This design was run with a modified .lib file in place of the original IHP SG13G2 PDK's. Gate delays, capacitances and power were changed (see the excerpt below), so these are not the results of the original IHP SG13G2. The PDK's .lef, .gds and wire RC files are unchanged.

===== src/rtl/mips_trace_buffer.sv =====
// mips_trace_buffer: per-cycle trace capture of the 16-bit MIPS core (PC and
// ALU result) into a first-word-fall-through FIFO of sequence-tagged records.
// Capture freezes once the core's jump-to-self halt idiom is seen so the tail
// of a program run survives until the host drains it.
//
// Stream handshake: a record transfers on every rising edge where
// trc_valid && trc_ready. trc_valid and the head data depend only on
// registered state, never on trc_ready, and hold steady until transferred.
module mips_trace_buffer #(
  parameter int DEPTH = 16,
  parameter int AW    = 4
) (
  input  logic          clk,
  input  logic          rst,
  input  logic          cap_en,
  input  logic          clear,
  input  logic [15:0]   pc_in,
  input  logic [15:0]   alu_in,
  output logic          trc_valid,
  input  logic          trc_ready,
  output logic [15:0]   trc_pc,
  output logic [15:0]   trc_alu,
  output logic [7:0]    trc_seq,
  output logic [AW:0]   count,
  output logic          full,
  output logic          empty,
  output logic          halted,
  output logic [7:0]    drop_cnt
);

  typedef enum logic {
    ST_RUN    = 1'b0,
    ST_HALTED = 1'b1
  } state_t;

  typedef struct packed {
    logic [7:0]  seq;
    logic [15:0] pc;
    logic [15:0] alu;
  } rec_t;

  localparam logic [AW:0] CNT_DEPTH = (AW+1)'(DEPTH);

  rec_t        mem [DEPTH];
  rec_t        head;
  logic [AW-1:0] wr_ptr;
  logic [AW-1:0] rd_ptr;
  logic [AW:0] count_q;
  logic [7:0]  seq_q;
  logic [7:0]  drop_q;
  logic [15:0] prev_pc;
  logic        prev_vld;
  state_t      state_q;
  state_t      state_d;

  logic        sample;
  logic        pop;
  logic        push;
  logic        drop;
  logic        repeat_hit;

  // Status flags all derive from the one count register, so they agree after every edge.
  assign empty     = (count_q == '0);
  assign full      = (count_q == CNT_DEPTH);
  assign count     = count_q;
  assign trc_valid = !empty;
  assign halted    = (state_q == ST_HALTED);
  assign drop_cnt  = drop_q;

  // A clear cycle discards any sample and any pop.
  assign sample     = cap_en && (state_q == ST_RUN) && !clear;
  assign pop        = trc_valid && trc_ready && !clear;
  // A full FIFO still accepts when the head leaves in the same cycle.
  assign push       = sample && (!full || pop);
  assign drop       = sample && !push;
  assign repeat_hit = sample && prev_vld && (pc_in == prev_pc);

  // Head record, zeroed when nothing is queued.
  assign head    = mem[rd_ptr];
  assign trc_pc  = trc_valid ? head.pc  : 16'h0000;
  assign trc_alu = trc_valid ? head.alu : 16'h0000;
  assign trc_seq = trc_valid ? head.seq : 8'h00;

  // Next state: clear re-arms, a repeated PC freezes capture.
  always_comb begin
    state_d = state_q;
    if (clear) begin
      state_d = ST_RUN;
    end else if (repeat_hit) begin
      state_d = ST_HALTED;
    end
  end

  // State register.
  always_ff @(posedge clk or posedge rst) begin
    if (rst) begin
      state_q <= ST_RUN;
    end else begin
      state_q <= state_d;
    end
  end

  // FIFO pointers and occupancy.
  always_ff @(posedge clk or posedge rst) begin
    if (rst) begin
      wr_ptr  <= '0;
      rd_ptr  <= '0;
      count_q <= '0;
    end else if (clear) begin
      wr_ptr  <= '0;
      rd_ptr  <= '0;
      count_q <= '0;
    end else begin
      if (push) begin
        wr_ptr <= wr_ptr + AW'(1);
      end
      if (pop) begin
        rd_ptr <= rd_ptr + AW'(1);
      end
      case ({push, pop})
        2'b10:   count_q <= count_q + (AW+1)'(1);
        2'b01:   count_q <= count_q - (AW+1)'(1);
        default: count_q <= count_q;
      endcase
    end
  end

  // Record storage; contents need no reset because the pointers gate visibility.
  always_ff @(posedge clk) begin
    if (push) begin
      mem[wr_ptr] <= {seq_q, pc_in, alu_in};
    end
  end

  // Sequence tag advances on every sample, stored or dropped; drops saturate.
  always_ff @(posedge clk or posedge rst) begin
    if (rst) begin
      seq_q  <= '0;
      drop_q <= '0;
    end else if (clear) begin
      seq_q  <= '0;
      drop_q <= '0;
    end else begin
      if (sample) begin
        seq_q <= seq_q + 8'd1;
      end
      if (drop && (drop_q != 8'hFF)) begin
        drop_q <= drop_q + 8'd1;
      end
    end
  end

  // Previous-sample PC for halt detection; a gap in capture breaks the chain.
  always_ff @(posedge clk or posedge rst) begin
    if (rst) begin
      prev_pc  <= '0;
      prev_vld <= 1'b0;
    end else if (clear || !cap_en) begin
      prev_vld <= 1'b0;
    end else if (sample) begin
      prev_pc  <= pc_in;
      prev_vld <= 1'b1;
    end
  end

endmodule


===== config.mk =====
export PLATFORM = ihp-sg13g2
export DESIGN_NAME = mips_trace_buffer
export DESIGN_NICKNAME = d
export VERILOG_FILES = /design/src/rtl/mips_trace_buffer.sv
export SDC_FILE = /design/constraint.sdc
export NUM_CORES = 1
export LEC_CHECK = 0
export ABC_AREA = 1
export ABC_CLOCK_PERIOD_IN_PS = 2000
export BUFFER_PORTS_ARGS = -buffer_cell sg13g2_buf_2
export CELL_PAD_IN_SITES_DETAIL_PLACEMENT = 2
export CELL_PAD_IN_SITES_GLOBAL_PLACEMENT = 2
export CORE_ASPECT_RATIO = 0.9
export CORE_MARGIN = 30
export CORE_UTILIZATION = 42
export CTS_CLUSTER_DIAMETER = 50
export DETAILED_ROUTE_END_ITERATION = 16
export GPL_TIMING_DRIVEN = 0
export LIB_FILES = /design/modified/sg13g2_stdcell_typ_1p20V_25C.lib
export PLACE_DENSITY_LB_ADDON = 0.05
export SLEW_MARGIN = 15
export SYNTH_ARGS = -nofsm -noshare
export SYNTH_HDL_FRONTEND = slang
export SYNTH_SLANG_ARGS = --single-unit

===== constraint.sdc =====
create_clock -name clk -period 2 [get_ports clk]
set_input_delay 0.1 -clock clk [delete_from_list [all_inputs] [get_ports clk]]
set_output_delay 0.1 -clock clk [all_outputs]
set_load 0.01 [all_outputs]

===== ihp-sg13g2_excerpts/config.mk =====
# From ihp-sg13g2/config.mk (excerpt)
# The design's config.mk overrides what is set with ?=.
export DONT_USE_CELLS += \
sg13g2_lgcp_1 \
sg13g2_sighold \
sg13g2_slgcp_1 \
sg13g2_dfrbp_2
export IO_PLACER_V ?= Metal2
export IO_PLACER_H ?= Metal3
export CORE_MARGIN ?= 17.5
export PLACE_DENSITY ?= 0.65
export MIN_ROUTING_LAYER    ?= Metal2
export MAX_ROUTING_LAYER    ?= Metal5

===== ihp-sg13g2_excerpts/tech.lef =====
# From ihp-sg13g2/lef/sg13g2_tech.lef (excerpt)
LAYER Metal1
  TYPE ROUTING ;
  DIRECTION HORIZONTAL ;
  PITCH 0.42 ;
  WIDTH 0.16 ;
END Metal1
LAYER Metal2
  TYPE ROUTING ;
  DIRECTION VERTICAL ;
  PITCH 0.48 ;
  WIDTH 0.20 ;
END Metal2
LAYER Metal3
  TYPE ROUTING ;
  DIRECTION HORIZONTAL ;
  PITCH 0.42 ;
  WIDTH 0.20 ;
END Metal3
LAYER Metal4
  TYPE ROUTING ;
  DIRECTION VERTICAL ;
  PITCH 0.48 ;
  WIDTH 0.20 ;
END Metal4
LAYER Metal5
  TYPE ROUTING ;
  DIRECTION HORIZONTAL ;
  PITCH 0.42 ;
  WIDTH 0.20 ;
END Metal5
# From ihp-sg13g2/lef/sg13g2_stdcell.lef (excerpt)
SITE CoreSite
  CLASS CORE ;
  SIZE 0.48 BY 3.78 ;
END CoreSite

===== ihp-sg13g2_excerpts/setRC.tcl =====
# From ihp-sg13g2/setRC.tcl (excerpt)
# kohm/um and pF/um, for estimates until the routed wires are extracted.
set_layer_rc -layer Metal2 -resistance 2.53519E-03 -capacitance 1.69121E-04
set_layer_rc -layer Metal3 -resistance 1.54329E-03 -capacitance 1.82832E-04
set_layer_rc -layer Metal4 -resistance 6.31424E-04 -capacitance 1.66454E-04
set_layer_rc -layer Metal5 -resistance 6.84051E-04 -capacitance 8.57431E-05
set_wire_rc -signal -resistance 2.07259E-03 -capacitance 1.73072E-04
set_wire_rc -clock -resistance 2.48603E-03 -capacitance 1.44812E-04

===== ihp-sg13g2_excerpts/modified/cells.lib =====
/* Modified .lib (not the original IHP SG13G2 values) */
/* Excerpt of the modified library that the flow read. Cells: for some kinds of gate, the type with
   the most total area after synthesis. It also covers part of the worst setup path after synthesis.
   Delay tables are given for some arcs of that path, cut to the rows and columns near its slews and
   loads. Where several tables fit an arc's edges, the slowest sets its delay; tables that set no
   delay on this path are left out. Further tables are examples, with their first few index points
   only. Everything else is left out. */
/* /design/modified/sg13g2_stdcell_typ_1p20V_25C.lib (modified) */
library (sg13g2_stdcell_typ_1p20V_25C) {
  delay_model : table_lookup;
  capacitive_load_unit (1,pf);
  leakage_power_unit : "1pW";
  time_unit : "1ns";
  voltage_unit : "1V";
  nom_voltage : 1.2;
  power_lut_template (POWER_7x7ds1) {
    variable_1 : input_transition_time;
    variable_2 : total_output_net_capacitance;
  }
  lu_table_template (TIMING_DELAY_7x7ds1) {
    variable_1 : input_net_transition;
    variable_2 : total_output_net_capacitance;
  }
  power_lut_template (passive_POWER_7x1ds1) {
    variable_1 : input_transition_time;
  }
  cell (sg13g2_a21oi_1) {
    area : 9.072;
    cell_leakage_power : 111.043;
    pin (Y) {
      direction : "output";
      function : "!((A1*A2)+B1)";
      internal_power () {
        related_pin : "B1";
        rise_power (POWER_7x7ds1) {
          index_1 ("0.0186, 0.0966");
          index_2 ("0.001, 0.0234");
          values ( \
            "0.00293236, 0.00351742", \
            "0.00285463, 0.00319201" \
          );
        }
      }
    }
    pin (A1) {
      direction : "input";
      capacitance : 0.00304406;
    }
    pin (A2) {
      direction : "input";
      capacitance : 0.00307998;
    }
    pin (B1) {
      direction : "input";
      capacitance : 0.00290707;
    }
  }
  cell (sg13g2_a21oi_2) {
    area : 14.5152;
    pin (Y) {
      direction : "output";
      function : "!((A1*A2)+B1)";
      timing () {
        related_pin : "B1";
        timing_sense : negative_unate;
        timing_type : combinational;
        when : "(A1 * !A2)";
        cell_fall (TIMING_DELAY_7x7ds1) {
          index_1 ("0.0186, 0.0966");
          index_2 ("0.001, 0.0468");
          values ( \
            "0.0312633, 0.115299", \
            "0.0615613, 0.187181" \
          );
        }
      }
    }
    pin (A1) {
      direction : "input";
      capacitance : 0.00587117;
    }
    pin (A2) {
      direction : "input";
      capacitance : 0.00614108;
    }
    pin (B1) {
      direction : "input";
      capacitance : 0.00569651;
    }
  }
  cell (sg13g2_and3_1) {
    area : 12.7008;
    cell_leakage_power : 153.995;
    pin (X) {
      direction : "output";
      function : "(A*B*C)";
      timing () {
        related_pin : "A";
        timing_sense : positive_unate;
        timing_type : combinational;
        cell_rise (TIMING_DELAY_7x7ds1) {
          index_1 ("0.0186, 0.0966");
          index_2 ("0.001, 0.0234");
          values ( \
            "0.0943954, 0.173783", \
            "0.127785, 0.207709" \
          );
        }
      }
    }
    pin (A) {
      direction : "input";
      capacitance : 0.00261179;
    }
    pin (B) {
      direction : "input";
      capacitance : 0.00258984;
    }
    pin (C) {
      direction : "input";
      capacitance : 0.00259815;
    }
  }
  cell (sg13g2_buf_16) {
    area : 45.36;
    cell_leakage_power : 2244.33;
    pin (X) {
      direction : "output";
      function : "A";
      timing () {
        related_pin : "A";
        timing_sense : positive_unate;
        timing_type : combinational;
        cell_fall (TIMING_DELAY_7x7ds1) {
          index_1 ("0.0186, 0.0966, 0.174");
          index_2 ("0.001, 0.3744, 0.624");
          values ( \
            "0.0719601, 0.147698, 0.188456", \
            "0.114179, 0.191392, 0.232049", \
            "0.14221, 0.221752, 0.262545" \
          );
        }
      }
    }
    pin (A) {
      direction : "input";
      capacitance : 0.0185844;
    }
  }
  cell (sg13g2_dfrbpq_1) {
    area : 48.9888;
    cell_leakage_power : 689.197;
    pin (Q) {
      direction : "output";
      function : "IQ";
      timing () {
        related_pin : "CLK";
        timing_sense : non_unate;
        timing_type : rising_edge;
        cell_rise (TIMING_DELAY_7x7ds1) {
          index_1 ("0.0186, 0.0966");
          index_2 ("0.001, 0.0234");
          values ( \
            "0.17038, 0.241496", \
            "0.211332, 0.283075" \
          );
        }
      }
    }
    pin (CLK) {
      direction : "input";
      capacitance : 0.00224344;
      internal_power () {
        rise_power (passive_POWER_7x1ds1) {
          index_1 ("0.0186, 0.0966");
          values ( \
            "0.0102735, 0.00991427" \
          );
        }
      }
    }
    pin (D) {
      direction : "input";
      capacitance : 0.00114989;
    }
    pin (RESET_B) {
      direction : "input";
      capacitance : 0.00412019;
    }
    ff (IQ,IQN) {
      clear : "RESET_B'";
      clocked_on : "CLK";
      next_state : "D";
    }
  }
  cell (sg13g2_inv_1) {
    area : 5.4432;
    cell_leakage_power : 62.3732;
    pin (Y) {
      direction : "output";
      function : "!(A)";
    }
    pin (A) {
      direction : "input";
      capacitance : 0.00332624;
    }
  }
  cell (sg13g2_inv_4) {
    area : 10.8864;
    pin (Y) {
      direction : "output";
      function : "!(A)";
      timing () {
        related_pin : "A";
        timing_sense : negative_unate;
        timing_type : combinational;
        cell_rise (TIMING_DELAY_7x7ds1) {
          index_1 ("0.0186, 0.0966");
          index_2 ("0.001, 0.0936, 0.156");
          values ( \
            "0.018381, 0.0928506, 0.140598", \
            "0.0341726, 0.139506, 0.189101" \
          );
        }
      }
    }
    pin (A) {
      direction : "input";
      capacitance : 0.0130165;
    }
  }
  cell (sg13g2_mux2_1) {
    area : 18.144;
    cell_leakage_power : 386.752;
    pin (X) {
      direction : "output";
      function : "(!S*A0)+(S*A1)";
      timing () {
        related_pin : "A0";
        timing_sense : positive_unate;
        timing_type : combinational;
        cell_rise (TIMING_DELAY_7x7ds1) {
          index_1 ("0.0186, 0.0966, 0.174");
          index_2 ("0.001, 0.0234, 0.039");
          values ( \
            "0.114311, 0.216491, 0.280719", \
            "0.165695, 0.268357, 0.332724", \
            "0.200662, 0.304616, 0.36919" \
          );
        }
      }
    }
    pin (A0) {
      direction : "input";
      capacitance : 0.00319763;
    }
    pin (A1) {
      direction : "input";
      capacitance : 0.0033173;
    }
    pin (S) {
      direction : "input";
      capacitance : 0.00580786;
    }
  }
  cell (sg13g2_nand2_1) {
    area : 7.2576;
    cell_leakage_power : 121.056;
    pin (Y) {
      direction : "output";
      function : "!(A*B)";
      timing () {
        related_pin : "A";
        timing_sense : negative_unate;
        timing_type : combinational;
        cell_rise (TIMING_DELAY_7x7ds1) {
          index_1 ("0.0186, 0.0966, 0.174");
          index_2 ("0.001, 0.0234");
          values ( \
            "0.0265801, 0.101627", \
            "0.0511356, 0.15153", \
            "0.0633898, 0.19107" \
          );
        }
      }
      internal_power () {
        related_pin : "B";
        rise_power (POWER_7x7ds1) {
          index_1 ("0.0186, 0.0966");
          index_2 ("0.001, 0.0234, 0.039");
          values ( \
            "0.00239769, 0.00257904, 0.0025487", \
            "0.00221017, 0.00241171, 0.0024181" \
          );
        }
      }
    }
    pin (A) {
      direction : "input";
      capacitance : 0.00271277;
    }
    pin (B) {
      direction : "input";
      capacitance : 0.00279943;
    }
  }
  cell (sg13g2_nor2_1) {
    area : 7.2576;
    cell_leakage_power : 135.995;
    pin (Y) {
      direction : "output";
      function : "!(A+B)";
    }
    pin (A) {
      direction : "input";
      capacitance : 0.00279743;
    }
    pin (B) {
      direction : "input";
      capacitance : 0.00268554;
    }
  }
  cell (sg13g2_nor2_2) {
    area : 10.8864;
    pin (Y) {
      direction : "output";
      function : "!(A+B)";
      timing () {
        related_pin : "A";
        timing_sense : negative_unate;
        timing_type : combinational;
        cell_fall (TIMING_DELAY_7x7ds1) {
          index_1 ("0.0186, 0.0966");
          index_2 ("0.001, 0.0234");
          values ( \
            "0.0397233, 0.0853724", \
            "0.082135, 0.154503" \
          );
        }
      }
    }
    pin (A) {
      direction : "input";
      capacitance : 0.00533905;
    }
    pin (B) {
      direction : "input";
      capacitance : 0.00515597;
    }
  }
  cell (sg13g2_o21ai_1) {
    area : 9.072;
    cell_leakage_power : 177.296;
    pin (Y) {
      direction : "output";
      function : "!((A1+A2)*B1)";
      timing () {
        related_pin : "A1";
        timing_sense : negative_unate;
        timing_type : combinational;
        cell_rise (TIMING_DELAY_7x7ds1) {
          index_1 ("0.0186, 0.0966, 0.174");
          index_2 ("0.001, 0.0234, 0.039");
          values ( \
            "0.127667, 0.427128, 0.632179", \
            "0.182115, 0.489021, 0.694614", \
            "0.217518, 0.541991, 0.748336" \
          );
        }
      }
    }
    pin (A1) {
      direction : "input";
      capacitance : 0.00421444;
    }
    pin (A2) {
      direction : "input";
      capacitance : 0.00417575;
    }
    pin (B1) {
      direction : "input";
      capacitance : 0.00401204;
    }
  }
  cell (sg13g2_tiehi) {
    area : 7.2576;
    cell_leakage_power : 70.26;
    pin (L_HI) {
      direction : "output";
      function : "1";
    }
  }
  cell (sg13g2_xnor2_1) {
    area : 14.5152;
    cell_leakage_power : 169.447;
    pin (Y) {
      direction : "output";
      function : "!(A^B)";
      timing () {
        related_pin : "A";
        timing_sense : non_unate;
        timing_type : combinational;
        cell_rise (TIMING_DELAY_7x7ds1) {
          index_1 ("0.0186, 0.0966");
          index_2 ("0.001, 0.0234, 0.039");
          values ( \
            "0.069083, 0.236747, 0.350961", \
            "0.104061, 0.2776, 0.392276" \
          );
        }
      }
    }
    pin (A) {
      direction : "input";
      capacitance : 0.0062964;
    }
    pin (B) {
      direction : "input";
      capacitance : 0.00569891;
    }
  }
}

# results with the modified .lib
== Yosys cells after proc, flatten, opt, wreduce, memory -nomap -nowiden ==
Memories as Yosys holds them, arrays and structs flattened.
Cells that the tools add are included.

* Register bits: 47
* Output and inout port bits: 57
* Word-level logic and storage cells: 66
* Input port bits: 37
* RAM bits: 640
* Memories: 1

* Bitwise logic cells: 2
* Multiplexer cells: 19
* Equality and inequality tests: 5
* Reductions and logical operators: 25
* Add/subtract/negate cells: 6

{| class="wikitable"
|+ Memories
! name !! depth !! bits a word !! read ports !! clocked after memory_dff !! wr ports !! line !! RTL
|-
| mem || 16 || 40 || 1 || 0 || 1 || 44 || <nowiki>rec_t mem [DEPTH];</nowiki>
|}

{| class="wikitable"
|+ Operators by type and width
! cell !! count
|-
| 8-bit 2-to-1 mux || 5
|-
| 16-bit 2-to-1 mux || 2
|-
| 8-bit by 1-bit adder with 8-bit output (second input constant) || 2
|-
| 16-bit == test || 1
|-
| 4-bit 2-to-1 mux || 4
|-
| 2-bit nonzero test || 6
|-
| 5-bit case mux with 2 select lines || 1
|-
| 1-bit logical AND || 9
|-
| 4-bit by 1-bit adder with 4-bit output (second input constant) || 2
|-
| 8-bit inequality test (second input constant) || 1
|-
| 1-bit 2-to-1 mux || 6
|-
| 5-bit by 1-bit adder with 5-bit output (second input constant) || 1
|-
| 5-bit == test (second input constant) || 1
|-
| 1-bit logical NOT || 5
|-
| 5-bit logical NOT || 1
|-
| 5-bit 2-to-1 mux || 1
|-
| 5-bit by 1-bit subtractor with 5-bit output (second input constant) || 1
|-
| 3-bit nonzero test || 1
|-
| 2-bit by 1-bit == test with 1-bit output (second input constant) || 1
|-
| 2-bit == test (second input constant) || 1
|-
| 1-bit logical OR || 2
|-
| 1-bit inverter || 2
|-
| 2-bit AND reduction || 1
|}

== Longest topological paths before layout ==
* Depth in word-level cells: 11
* Gate-level depth with buffers: 17
* Mapped depth without buffers: 14

== Worst setup path before layout ==
No wires, ideal clock.

* Path kind: register -> register
* From: reg count_q[0], in the netlist count[0]
* To: mem mem[1][18] (netlist name)
* Slack: 0.255 ns
* Required time: 1.859 ns
* Path buffers: 4
* Cell stages (with the launch flop): 18
* Library setup time: 0.141 ns
* Arrival: 1.604 ns
* Cell sequence: dfrbpq_1 > buf_8 > nor2_2 > nand3_1 > buf_8 > nand2_2 > inv_4 > nand2_2 > nand2_1 > nand2_2 > inv_4 > nand3_1 > inv_2 > nand2_2 > buf_8 > buf_16 > nor2_2 > a21oi_2

* Word-level cells in the longest chain between the ends: 8
* Elaborated cells between the ends (all ways): 10
* Classes of those cells: eq/ne (1); mux (2); reduce/logical (7)

{| class="wikitable"
|+ RTL lines
! element !! line !! RTL
|-
| start: declaration || 48 || <nowiki>logic [AW:0] count_q;</nowiki>
|-
| start signal: assignment || 121 || <nowiki>2'b10: count_q <= count_q + (AW+1)'(1);</nowiki>
|-
| start signal: assignment || 122 || <nowiki>2'b01: count_q <= count_q - (AW+1)'(1);</nowiki>
|-
| start signal: assignment || 123 || <nowiki>default: count_q <= count_q;</nowiki>
|-
| 5-bit logical NOT || 63 || <nowiki>assign empty = (count_q == '0);</nowiki>
|-
| 1-bit logical NOT || 66 || <nowiki>assign trc_valid = !empty;</nowiki>
|-
| via trc_valid || 19 || <nowiki>output logic trc_valid,</nowiki>
|-
| 1-bit logical AND (2 in series) || 72 || <nowiki>assign pop = trc_valid && trc_ready && !clear;</nowiki>
|-
| 1-bit logical OR || 74 || <nowiki>assign push = sample && (!full || pop);</nowiki>
|-
| 1-bit logical AND || 74 ||
|-
| 1-bit 2-to-1 mux || 130 || <nowiki>if (push) begin</nowiki>
|-
| 1-bit 2-to-1 mux (not written as such) || 131 || <nowiki>mem[wr_ptr] <= {seq_q, pc_in, alu_in};</nowiki>
|-
| end: declaration || 44 ||
|}

The timed path passes the listed nets, and every way through them passes these cells.

== Worst setup path after layout ==
* From: reg rd_ptr[0]
* To: out trc_pc[2]

* Word-level cells in the longest chain between the ends: 2

{| class="wikitable"
|+ RTL lines
! element !! line !! RTL
|-
| start: declaration || 47 || <nowiki>logic [AW-1:0] rd_ptr;</nowiki>
|-
| start signal: assignment || 118 || <nowiki>rd_ptr <= rd_ptr + AW'(1);</nowiki>
|-
| memory 16 x 40 bit || -- ||
|-
| 16-bit 2-to-1 mux || 80 || <nowiki>assign trc_pc = trc_valid ? head.pc : 16'h0000;</nowiki>
|-
| end: declaration || 21 || <nowiki>output logic [15:0] trc_pc,</nowiki>
|}

No other way between the ends.

== Use of the excerpt's cells after synthesis ==
{| class="wikitable"
|+ Instances and area
! library cell !! count !! area of all instances (sq um)
|-
| dfrbpq_1 || 687 || 33655.3
|-
| nand2_1 || 732 || 5312.6
|-
| a21oi_1 || 537 || 4871.7
|-
| inv_1 || 694 || 3777.6
|-
| nor2_1 || 379 || 2750.6
|-
| nor2_2 || 230 || 2503.9
|-
| o21ai_1 || 216 || 1959.6
|-
| buf_16 || 36 || 1633.0
|-
| a21oi_2 || 87 || 1262.8
|-
| mux2_1 || 9 || 163.3
|-
| xnor2_1 || 10 || 145.2
|-
| inv_4 || 4 || 43.5
|-
| and3_1 || 3 || 38.1
|-
| tiehi || 1 || 7.3
|-
| other types (15) || 703 || 7899.9
|-
| all cells || 4328 || 66024.2
|}

== Slew, load and delay along the worst setup path after synthesis ==
No wires, ideal clock.

* Path kind: register -> register
* Clock arrival at the launching flip-flop: 0.0000 ns

{| class="wikitable"
|+ Arcs
! library cell !! pins !! edges !! input slew (ns) !! fanout !! load capacitance (pF) !! arc delay (ns)
|-
| dfrbpq_1 || CLK -> Q || rise -> rise || 0.0000 || 2 || 0.0195 || 0.2192
|-
| buf_8 || A -> X || rise -> rise || 0.0961 || 5 || 0.0172 || 0.1138
|-
| nor2_2 || A -> Y || rise -> fall || 0.0294 || 2 || 0.0053 || 0.0550
|-
| nand3_1 || B -> Y || fall -> rise || 0.0603 || 1 || 0.0095 || 0.0837
|-
| buf_8 || A -> X || rise -> rise || 0.0726 || 5 || 0.0242 || 0.1040
|-
| nand2_2 || A -> Y || rise -> fall || 0.0319 || 3 || 0.0185 || 0.0832
|-
| inv_4 || A -> Y || fall -> rise || 0.0792 || 4 || 0.0136 || 0.0440
|-
| nand2_2 || A -> Y || rise -> fall || 0.0353 || 3 || 0.0081 || 0.0568
|-
| nand2_1 || A -> Y || fall -> rise || 0.0461 || 1 || 0.0053 || 0.0515
|-
| nand2_2 || A -> Y || rise -> fall || 0.0507 || 2 || 0.0158 || 0.0839
|-
| inv_4 || A -> Y || fall -> rise || 0.0739 || 6 || 0.0191 || 0.0484
|-
| nand3_1 || A -> Y || rise -> fall || 0.0401 || 1 || 0.0065 || 0.0994
|-
| inv_2 || A -> Y || fall -> rise || 0.0952 || 4 || 0.0214 || 0.0820
|-
| nand2_2 || A -> Y || rise -> fall || 0.0686 || 1 || 0.0092 || 0.0720
|-
| buf_8 || A -> X || fall -> fall || 0.0894 || 8 || 0.1098 || 0.1547
|-
| buf_16 || A -> X || fall -> fall || 0.0654 || 10 || 0.0502 || 0.1074
|-
| nor2_2 || B -> Y || fall -> rise || 0.0306 || 1 || 0.0058 || 0.0830
|-
| a21oi_2 || B1 -> Y || rise -> fall || 0.0951 || 1 || 0.0012 || 0.0614
|}

* Arrival: 1.6035 ns
* Required time: 1.8590 ns
* Slack: 0.2554 ns

# results with the modified .lib
==> flow_summary_export.csv <==
group,metric,value,unit
worst_setup_path,end_kind,"output port",
finish,final_common_cell,"nand2_1",
logic_synthesis,synth-warning-count,1,
finish,mostFrequentLayoutCells,"nand2_1 (698), inv_1 (681), dfrbpq_1 (680), tiehi (640), a21oi_1 (449)",
sta,slew_violations,0,
floorplan,dieWidth,478,µm
worst_setup_path,crit_fanout,8,
placement,hpwl,201000,µm
placement,finalWeightedCongestion,0.499,
clock_network,clock-root-buffer,"buf_16",
logic_synthesis,ys_ff_latch,687,
detailed_routing,drt-initial-drc-count,3984,
global_routing,first_global_vias,36800,
clock_network,cts_buffer_depth,4,
logic_synthesis,synth_cell_types,29,
sta,timing.final.crit_share,151,%
placement,dpl.cell_count,5338,
logic_synthesis,yosysSeqAreaShare,51.0,%
logic_synthesis,yosys.area.top_type,"dfrbpq_1",
worst_setup_path,crit_path_start_kind,"flop",
floorplan,num_rows,99,
pwr,leakage,6170,nW
clock_network,clock-sinks,687,
global_routing,grt_pass1_wl,378000,µm
global_routing,gr-total-overflow,0,
floorplan,die_y,436,µm
detailed_routing,ant_nets,0,
sta,worstMarginPinSlew,0.575,ns
detailed_routing,drc,0,
detailed_routing,drt-pass1-iter-count,5,
clock_network,htreeDepth,5,
placement,place_area,73500,µm²
sta,setup_viol,697,
finish,drive_above_1_share,25.7,%
status,violations,"max-fanout violations, negative setup slack",
sta,finalHoldViolations,0,
finish,nets,5750,
logic_synthesis,synth.area.top_cells,"dfrbpq_1 (51%), nand2_1 (8.0%), a21oi_1 (7.4%)",
global_routing,grtUsageTotal,17.1,%
worst_setup_path,cp.required,1.90,ns
floorplan,core_area,156000,µm²
detailed_routing,vias,39200,
min_path,hold_class,"in2async",
finish,final_cell_area,92600,µm²
pwr,power.total,55.5,mW
floorplan,io_pins,94,
worst_setup_path,cp.arrival,2.92,ns
logic_synthesis,synth_cells,4328,
floorplan,dieArea,208000,µm²
global_routing,grt_max_degree,17,
sta,rsz0062_at_grt,"yes",
worst_setup_path,rr_endpoint,"mem[9][21]",
pwr,pwr_density_cell,599,nW/µm²
clock_network,clock_latency,0.50,ns
clock_network,numCtsBuffers,179,
detailed_routing,vias_per_cell,6.76,
global_routing,antenna_found_initial,0,
sta,hold-worst-slack,0.0765,ns
worst_setup_path,reg2reg_slack,-0.52,ns
logic_synthesis,netlist_area,66000,µm²
detailed_routing,drt_wl_total,314000,µm
sta,max_freq,331,MHz
placement,pre_cts_ws,-1.57,ns
sta,fin_skew,0.0155,ns
finish,final_core_util,59.3,%
worst_setup_path,reg2reg_depth,19,
status,status,"finished, violations left",
finish,final_cells,5794,
detailed_routing,wl_per_cell,54.2,µm
sta,slew_headroom,77.1,%
logic_synthesis,synth_top_area_share,51.0,%
worst_setup_path,endpoint,"trc_pc[2]",
sta,drv_fanout,1,
worst_setup_path,setup.worst_path.class,"reg2out",
job,drv_cap,0,
clock_network,clkTransAtPathRegs,0.03,ns
logic_synthesis,synth.avg_cell_area,15.3,µm²
floorplan,nWellTaps,0,
worst_setup_path,r2r_start,"count[3]",
logic_synthesis,ys.flop_type,"dfrbpq_1",
sta,setup_slack,-1.02,ns
placement,portBuffers,60,
sta,final.min_clock_period,3.02,ns
worst_setup_path,crit_start,"rd_ptr[0]",
pwr,vdd_drop_max,46.5,mV
finish,synthToLayoutAreaGrowth,40.3,%
clock_network,cts_tree,"done",
floorplan,initial_core_util,42.2,%
sta,setup_tns,-193.56,ns
[power breakdown]
group | internal [mW] | switching (mW)
clock network | 17.5 | 6.34
logic | 6.20 | 8.02
registers | 17.0 | 0.411
[sequential cells by signal (all words and copies together), names as in the netlist]
name      flops
prev_vld      1
mem         640
seq_q         8
wr_ptr        4
prev_pc      16
halted        1
drop_cnt      8
rd_ptr        4
count         5
[layout make-up]
cell class / count / area [µm²]
plain buffers: 347 / 7040
flip-flops and latches: 687 / 33700
clock inverters: 19 / 149
multi-input cells: 2579 / 23900
diodes: 1 / 5.44
tie cells: 640 / 4640
repair buffers: 576 / 10400
inverters: 703 / 3910
clock buffers: 242 / 8940
fillers: 8963 / 63600
[cells in the mapped netlist, types with 4 or more instances]
library cell	number
nand3_1	120
buf_1	139
nand2_2	35
nand4_1	160
inv_4	4
buf_16	36
nor2_1	379
dfrbpq_1	687
buf_4	46
xnor2_1	10
o21ai_1	216
mux2_1	9
buf_2	69
buf_8	68
nand2_1	732
a21oi_2	87
nand2b_1	12
nor2_2	230
a21o_1	42
inv_1	694
a21oi_1	537
[worst max-delay path, cell delays in order, from the launching register on]
cell and delay [ns]:
dfrbpq_2 0.22, buf_8 0.10, buf_16 0.10, buf_4 0.09, inv_4 0.04, nand2_2 0.13
inv_4 0.13, buf_4 0.22, buf_4 0.22, nand2_1 0.09, nand4_1 0.16, nand3_1 0.31
a21o_2 0.44, inv_2 0.06, buf_8 0.09
[how the worst min path moves through the flow]
stage               slack, ns         end        from
CTS                   0.00003  mem[1][17]    pc_in[1]
global route         -0.00007  mem[0][17]    pc_in[1]
global placement         0.32    prev_vld      cap_en
finish                   0.08  prev_pc[4]         rst
detailed placement       0.33  mem[2][19]  mem[2][19]
floorplan                0.22    prev_vld      cap_en
[layer usage]
metal / up-vias / global-route usage, % / part of all wire, % / wire length [µm]
Metal4: 163 / 3.21 / 12 / 36700
Metal3: 2721 / 26.8 / 41 / 130000
Metal1: 16400 / - / - / -
Metal5: - / 0.568 / 0.87 / 2720
Metal2: 19900 / 39.4 / 46 / 145000
[kinds of logic (layout without fill, tap and decap cells)]
kind of cell	after synthesis	count (layout)	synth area share [%]
XOR/XNOR	12	12	0.264
buffers and inverters	1061	1887	14.3
multiplexers	9	9	0.247
flip-flops	687	687	51.0
other	1	641	0.0110
AO/OA/AOI/OAI	882	882	13.1
AND/OR/NAND/NOR	1676	1676	21.2
[timing repair]
action,in CTS,in global routing
setup endpoints to repair,679,720
pin swaps,159,90
setup buffers,135,107
hold buffers,18,0
gates resized for setup,784,434
hold endpoints to repair,29,0
Power figures use the tool's default switching activity.
